$ cat src/rtl/sata_link_pkg.sv
// Shared SATA link-layer definitions: primitive encodings, transmit
// sequencer states, and the CRC32 constants/step helper.
package sata_link_pkg;

    // Link primitives as 32-bit words, K28.3/K28.5 in the low byte
    localparam logic [31:0] PRIM_SYNC  = 32'hB5B5957C;
    localparam logic [31:0] PRIM_X_RDY = 32'h5757B57C;
    localparam logic [31:0] PRIM_SOF   = 32'h3737B57C;
    localparam logic [31:0] PRIM_EOF   = 32'hD5D5B57C;
    localparam logic [31:0] PRIM_WTRM  = 32'h5858B57C;
    localparam logic [31:0] PRIM_HOLD  = 32'hD5D5AA7C;
    localparam logic [31:0] PRIM_HOLDA = 32'h9595AA7C;

    // Control-character flags that accompany a word
    localparam logic [3:0] CHARISK_PRIM = 4'b0001;
    localparam logic [3:0] CHARISK_DATA = 4'b0000;

    // CRC32 generator polynomial and the seed loaded at start of frame
    localparam logic [31:0] CRC_POLY      = 32'h04C11DB7;
    localparam logic [31:0] LINK_CRC_INIT = 32'h52325032;

    // Transmit sequencer states
    typedef enum logic [2:0] {
        ST_IDLE = 3'd0,
        ST_XRDY = 3'd1,
        ST_SOF  = 3'd2,
        ST_DATA = 3'd3,
        ST_CRC  = 3'd4,
        ST_EOF  = 3'd5,
        ST_WTRM = 3'd6
    } link_state_e;

    // Advance a CRC32 by one full dword, data bit 31 first, no inversion
    function automatic logic [31:0] crc32_step_fn(
        input logic [31:0] crc_in,
        input logic [31:0] data
    );
        logic [31:0] c;
        logic        fb;
        c = crc_in;
        for (int i = 31; i >= 0; i--) begin
            fb = c[31] ^ data[i];
            c  = {c[30:0], 1'b0} ^ (CRC_POLY & {32{fb}});
        end
        return c;
    endfunction

endpackage

$ cat src/rtl/sata_crc32_step.sv
// One-dword combinational CRC32 update; shared by the TX and RX link paths.
module sata_crc32_step
    import sata_link_pkg::*;
(
    input  logic [31:0] crc_in,
    input  logic [31:0] data,
    output logic [31:0] crc_out
);

    // Pure combinational fold of one dword into the running CRC
    always_comb begin
        crc_out = crc32_step_fn(crc_in, data);
    end

endmodule

$ cat src/rtl/sata_tx_frame_ctrl.sv
// SATA link-layer transmit sequencer: X_RDY, SOF, scrambled payload,
// scrambled CRC, EOF, WTRM. Owns the scrambler control strobes and the
// CRC over unscrambled payload, and handles HOLD/HOLDA flow control.
module sata_tx_frame_ctrl
    import sata_link_pkg::*;
#(
    parameter logic [31:0] CRC_INIT   = LINK_CRC_INIT,
    parameter int unsigned MAX_DWORDS = 2048
) (
    input  logic        clk,
    input  logic        rst,
    input  logic        frame_req,
    input  logic [31:0] up_data,
    input  logic        up_valid,
    input  logic        up_last,
    output logic        up_ready,
    input  logic        rx_r_rdy,
    input  logic        rx_hold,
    input  logic        rx_r_ok,
    input  logic        rx_r_err,
    output logic        scram_rst,
    output logic        scram_en,
    output logic [31:0] scram_din,
    input  logic [31:0] scram_dc,
    output logic [31:0] tx_data,
    output logic [3:0]  tx_charisk,
    output logic        busy,
    output logic        frame_done,
    output logic        frame_ok
);

    // Count holds values 0..MAX_DWORDS, so one extra bit over the index width
    localparam int unsigned          CNT_W     = $clog2(MAX_DWORDS) + 1;
    localparam logic [CNT_W-1:0]     CNT_LIMIT = CNT_W'(MAX_DWORDS - 1);
    localparam logic [CNT_W-1:0]     CNT_ONE   = CNT_W'(1);

    link_state_e       state_q,      state_d;
    logic [31:0]       tx_data_q,    tx_data_d;
    logic [3:0]        tx_charisk_q, tx_charisk_d;
    logic              frame_done_q, frame_done_d;
    logic              frame_ok_q,   frame_ok_d;
    logic [31:0]       crc_q,        crc_d;
    logic [CNT_W-1:0]  count_q,      count_d;
    logic              len_err_q,    len_err_d;
    logic [31:0]       crc_next_s;

    // CRC is always folded over the unscrambled upstream word
    sata_crc32_step u_crc_step (
        .crc_in  (crc_q),
        .data    (up_data),
        .crc_out (crc_next_s)
    );

    // Next-state, next-output and scrambler/handshake strobes
    always_comb begin
        state_d      = state_q;
        tx_data_d    = PRIM_SYNC;
        tx_charisk_d = CHARISK_PRIM;
        frame_done_d = 1'b0;
        frame_ok_d   = 1'b0;
        crc_d        = crc_q;
        count_d      = count_q;
        len_err_d    = len_err_q;
        up_ready     = 1'b0;
        scram_en     = 1'b0;
        scram_rst    = 1'b0;
        scram_din    = 32'h0000_0000;

        case (state_q)
            ST_IDLE: begin
                tx_data_d = PRIM_SYNC;
                if (frame_req) begin
                    state_d = ST_XRDY;
                end else begin
                    state_d = ST_IDLE;
                end
            end

            ST_XRDY: begin
                tx_data_d = PRIM_X_RDY;
                if (rx_r_rdy) begin
                    state_d = ST_SOF;
                end else begin
                    state_d = ST_XRDY;
                end
            end

            ST_SOF: begin
                // Reseed scrambler and CRC so every frame starts identically
                tx_data_d = PRIM_SOF;
                scram_rst = 1'b1;
                crc_d     = CRC_INIT;
                count_d   = {CNT_W{1'b0}};
                len_err_d = 1'b0;
                state_d   = ST_DATA;
            end

            ST_DATA: begin
                if (rx_hold) begin
                    // Peer asked us to pause: acknowledge, consume nothing
                    tx_data_d = PRIM_HOLDA;
                end else if (!up_valid) begin
                    // Upstream underrun: fill with HOLD, keystream frozen
                    tx_data_d = PRIM_HOLD;
                end else begin
                    up_ready     = 1'b1;
                    scram_din    = up_data;
                    scram_en     = 1'b1;
                    tx_data_d    = scram_dc;
                    tx_charisk_d = CHARISK_DATA;
                    crc_d        = crc_next_s;
                    count_d      = count_q + CNT_ONE;
                    if (up_last) begin
                        state_d = ST_CRC;
                    end else if (count_q == CNT_LIMIT) begin
                        // Frame cut short by the length limit
                        len_err_d = 1'b1;
                        state_d   = ST_CRC;
                    end else begin
                        state_d = ST_DATA;
                    end
                end
            end

            ST_CRC: begin
                // CRC word is scrambled with the next keystream dword
                scram_din    = crc_q;
                scram_en     = 1'b1;
                tx_data_d    = scram_dc;
                tx_charisk_d = CHARISK_DATA;
                state_d      = ST_EOF;
            end

            ST_EOF: begin
                tx_data_d = PRIM_EOF;
                state_d   = ST_WTRM;
            end

            ST_WTRM: begin
                tx_data_d = PRIM_WTRM;
                if (rx_r_ok || rx_r_err) begin
                    // R_ERR dominates when both arrive together
                    frame_done_d = 1'b1;
                    frame_ok_d   = rx_r_ok & ~rx_r_err & ~len_err_q;
                    state_d      = ST_IDLE;
                end else begin
                    state_d = ST_WTRM;
                end
            end

            default: begin
                tx_data_d = PRIM_SYNC;
                state_d   = ST_IDLE;
            end
        endcase
    end

    // State, registered PHY word and frame bookkeeping
    always_ff @(posedge clk or posedge rst) begin
        if (rst) begin
            state_q      <= ST_IDLE;
            tx_data_q    <= PRIM_SYNC;
            tx_charisk_q <= CHARISK_PRIM;
            frame_done_q <= 1'b0;
            frame_ok_q   <= 1'b0;
            crc_q        <= CRC_INIT;
            count_q      <= {CNT_W{1'b0}};
            len_err_q    <= 1'b0;
        end else begin
            state_q      <= state_d;
            tx_data_q    <= tx_data_d;
            tx_charisk_q <= tx_charisk_d;
            frame_done_q <= frame_done_d;
            frame_ok_q   <= frame_ok_d;
            crc_q        <= crc_d;
            count_q      <= count_d;
            len_err_q    <= len_err_d;
        end
    end

    assign tx_data    = tx_data_q;
    assign tx_charisk = tx_charisk_q;
    assign frame_done = frame_done_q;
    assign frame_ok   = frame_ok_q;
    assign busy       = (state_q != ST_IDLE);

endmodule
$ cat config.mk
export PLATFORM = asap7
export DESIGN_NAME = sata_tx_frame_ctrl
export DESIGN_NICKNAME = d
export VERILOG_FILES = /design/src/rtl/sata_link_pkg.sv /design/src/rtl/sata_crc32_step.sv /design/src/rtl/sata_tx_frame_ctrl.sv
export SDC_FILE = /design/constraint.sdc
export NUM_CORES = 1
export LEC_CHECK = 0
export BUFFER_PORTS_ARGS = -buffer_cell BUFx2_ASAP7_75t_R
export CAP_MARGIN = 40
export CORE_ASPECT_RATIO = 0.9
export CORE_MARGIN = 1.2
export CORE_UTILIZATION = 40
export CORNER = TC
export CTS_CLUSTER_DIAMETER = 20
export CTS_CLUSTER_SIZE = 14
export DETAILED_ROUTE_END_ITERATION = 10
export SLEW_MARGIN = 10
export SYNTH_ARGS = -nofsm -noshare
export SYNTH_HDL_FRONTEND = slang
export SYNTH_SLANG_ARGS = --single-unit
$ cat constraint.sdc
# times in ps, capacitances in fF
create_clock -name clk -period 920 [get_ports clk]
set_input_delay 46 -clock clk [delete_from_list [all_inputs] [get_ports clk]]
set_output_delay 46 -clock clk [all_outputs]
set_load 0.5 [all_outputs]
==> impl_metrics.yaml <==
floorplan:
  die_w_um: 19.4
  rows: 56
  die_area_um2: 345
  die_y_um: 17.7
  io_pins: 147
  coreArea_um2: 256
  initial_core_util_pct: 40.8
sta:
  totalNegativeSetupSlack_ps: 0
  fin_skew_ps: 6.16
  period_share_pct: 72.4
  hold_viol_final: 0
  setup_viol: 0
  worst_slew_pin_slew_ps: 247
  rsz0062_at_grt: "false"
  timing.fmax_mhz: 1500
  final_max_slew_viol_count: 0
  fin_crit_ps: 666
  slew_headroom_pct: 22.8
yosys:
  syn_avg_cell_area_um2: 0.152
  ys.flop_type: "DFFASRHQNx1"
  post_synth_instance_area_um2: 105
  synth.top_cell.area_share_pct: 32.2
  ys_async_sr_fraction_pct: 100
  ys_top_cells_by_area: "XNOR2x2 32%, DFFASRHQNx1 30%, XOR2x2 8.1%"
  yosysTopAreaCell: "XNOR2x2"
  ys_types: 29
  synth.ff_latch_count: 83
  yosys_warnings: 1
  yosysSeqAreaShare_pct: 30.1
  syn-instance-count: 690
clocking:
  cts_setup_buffers: 0
  clk_latency_ps: 69
  cts_inserted_buffers: 9
  cts-root-buf: "BUFx4"
  htree_levels: 3
  hold_buffers: 33
  cts_buffer_depth: 2
  cts_num_sinks: 83
  cts_tree: "done"
  ctsResizeCount: 0
  path_clk_slew_ps: 31
finish:
  areaGrowthSynthToFinish_pct: 19.9
  multiInputGateArea_um2: 67.0
  layout_commonest_cell: "XNOR2x2"
  final_cell_mix: "210 x XNOR2x2, 176 x BUFx2, 86 x INVx1"
  antennaDiodeCount: 0
  drive_above_1_share_pct: 53.1
  regArea_um2: 31.5
  fillers: 1316
  layout.nets: 1009
critical_path:
  setup.worst_path.start_class: "register"
  rr_worst_depth: 12
  timing.rr.end: "crc_q[13]$_DFFE_PP0P_"
  slowest_stage: "DFFASRHQNx1"
  path_class: "register to output port"
  r2r-start: "crc_q[29]$_DFFE_PP0P_"
  cp.arrival_ps: 620
  r2r_slack_ps: 328
  crit_path_end: "scram_din[13]"
  crit_start: "state_q[2]$_DFFE_PP0P_"
  crit_path_max_fanout: 64
  endpoint_kind: "output port"
  crit_top_cell: "OR3x1"
  cp.required_ps: 874
  path_cells: "INVx1, OR3x1, OR3x1, BUFx3, INVx2, AO32x1, BUFx2"
  slowest_delay_ps: 106
outcome:
  outcome: "completed"
global_routing:
  grt_max_degree: 65
  grt_use_m3_pct: 16.6
  grt_pass1_wl_mm: 3.86
  top_usage_layer: "M2"
  grt-ovfl-total: 0
  globalRoutem2Util_pct: 22.6
  grt_use_m4_pct: 2.34
  grt_usage_pct: 8.92
  grt_pass1_vias: 6522
drt:
  wirelength_mm: 2.57
  first_pass_iters: 4
  wl_per_cell_um: 2.44
  vias: 7270
  ant_nets: 0
  avgViaCountPerCell: 6.90
  first_iter_violations: 142
  drcViolationCount: 0
run:
  maxCapViolCount: 0
hold_path:
  min_path_type: "input pin to asynchronous set/reset pin"
placed_design:
  dp_hpwl_mm: 2.00
  place.gp.congestion: 0.619
  portBuffers: 143
## worst min path at each step
stage | to | startpoint | slack [ps]
after floorplan | frame_ok$_DFF_PP0_ | rx_r_ok | 49
after global placement | frame_ok$_DFF_PP0_ | len_err_q$_DFFE_PP0P_ | 63
after detailed placement | crc_q[17]$_DFFE_PP1P_ | crc_q[17]$_DFFE_PP1P_ | 64
after CTS | len_err_q$_DFFE_PP0P_ | up_last | 3
after global routing | crc_q[9]$_DFFE_PP0P_ | rst | 2
final | crc_q[9]$_DFFE_PP0P_ | rst | 3
## Yosys cell counts, drive strengths merged, types with 2 or more instances
cell type  count
AND4           2
OAI21         15
AO21          42
OR2            9
AO32          35
AND2           9
NOR2           3
XOR2          55
DFFASRHQN     83
INV           88
OAI22          2
AO22           9
AND3          10
OA21          15
NAND2          6
BUF           29
XNOR2        235
OR3           30
AOI22          6
## sequential cells by signal, summed over array words and instances, names as in the netlist
signal,flops
len_err_q,1
frame_done,1
tx_data,32
count_q,12
tx_charisk,1
crc_q,32
state_q,3
frame_ok,1
## routing by layer
metal | wire, um | up-vias
M7 | 0 | -
M5 | 92 | 4
M1 | - | 2585
M2 | 1100 | 4157
M3 | 1150 | 429
M4 | 217 | 95
M6 | 2 | 0
## layout make-up
type,instances,share of cell area (%)
tie,86,3.00
inverter,88,3.11
clock buffer,9,0.733
clock inverter,7,1.29
sequential,83,25.1
multi-input combinational,488,53.5
timing repair buffer,180,10.7
tap,112,2.61
## worst max-delay path: cells and delay by family, from the launching register on
kind,cells,cell delay (ps)
flip-flops,1,106
AND/OR/NAND/NOR,2,130
AO/OA/AOI/OAI,1,60
buffers and inverters,4,214
## logic make-up (layout without fill, tap and decap cells)
kind of cell	count (synthesis)	count (layout)	share of synthesized area (%)
buffers and inverters	117	284	5.70
XOR/XNOR	290	290	44.9
AO/OA/AOI/OAI	127	127	13.2
AND/OR/NAND/NOR	71	71	6.01
other	2	86	0.0837
flip-flops	83	83	30.1
## metrics by stage
stage / instance area [um2] / hold slack (ps) / util (%) / std cells / worst slack, ps
CTS: 125 / 2.55 / 48.9 / 1053 / 267
global placement: 120 / 63.4 / 46.8 / 1003 / 334
floorplan: 108 / 48.5 / - / 774 / 373
global route: 125 / 2.31 / 48.9 / 1053 / 236
detailed placement: 120 / 63.8 / 47.0 / 1004 / 330
finish: 125 / 3.34 / 48.9 / 1053 / 254
Power is not shown: default switching activity piles up to over one toggle a cycle in this logic, so the estimate is an artifact.
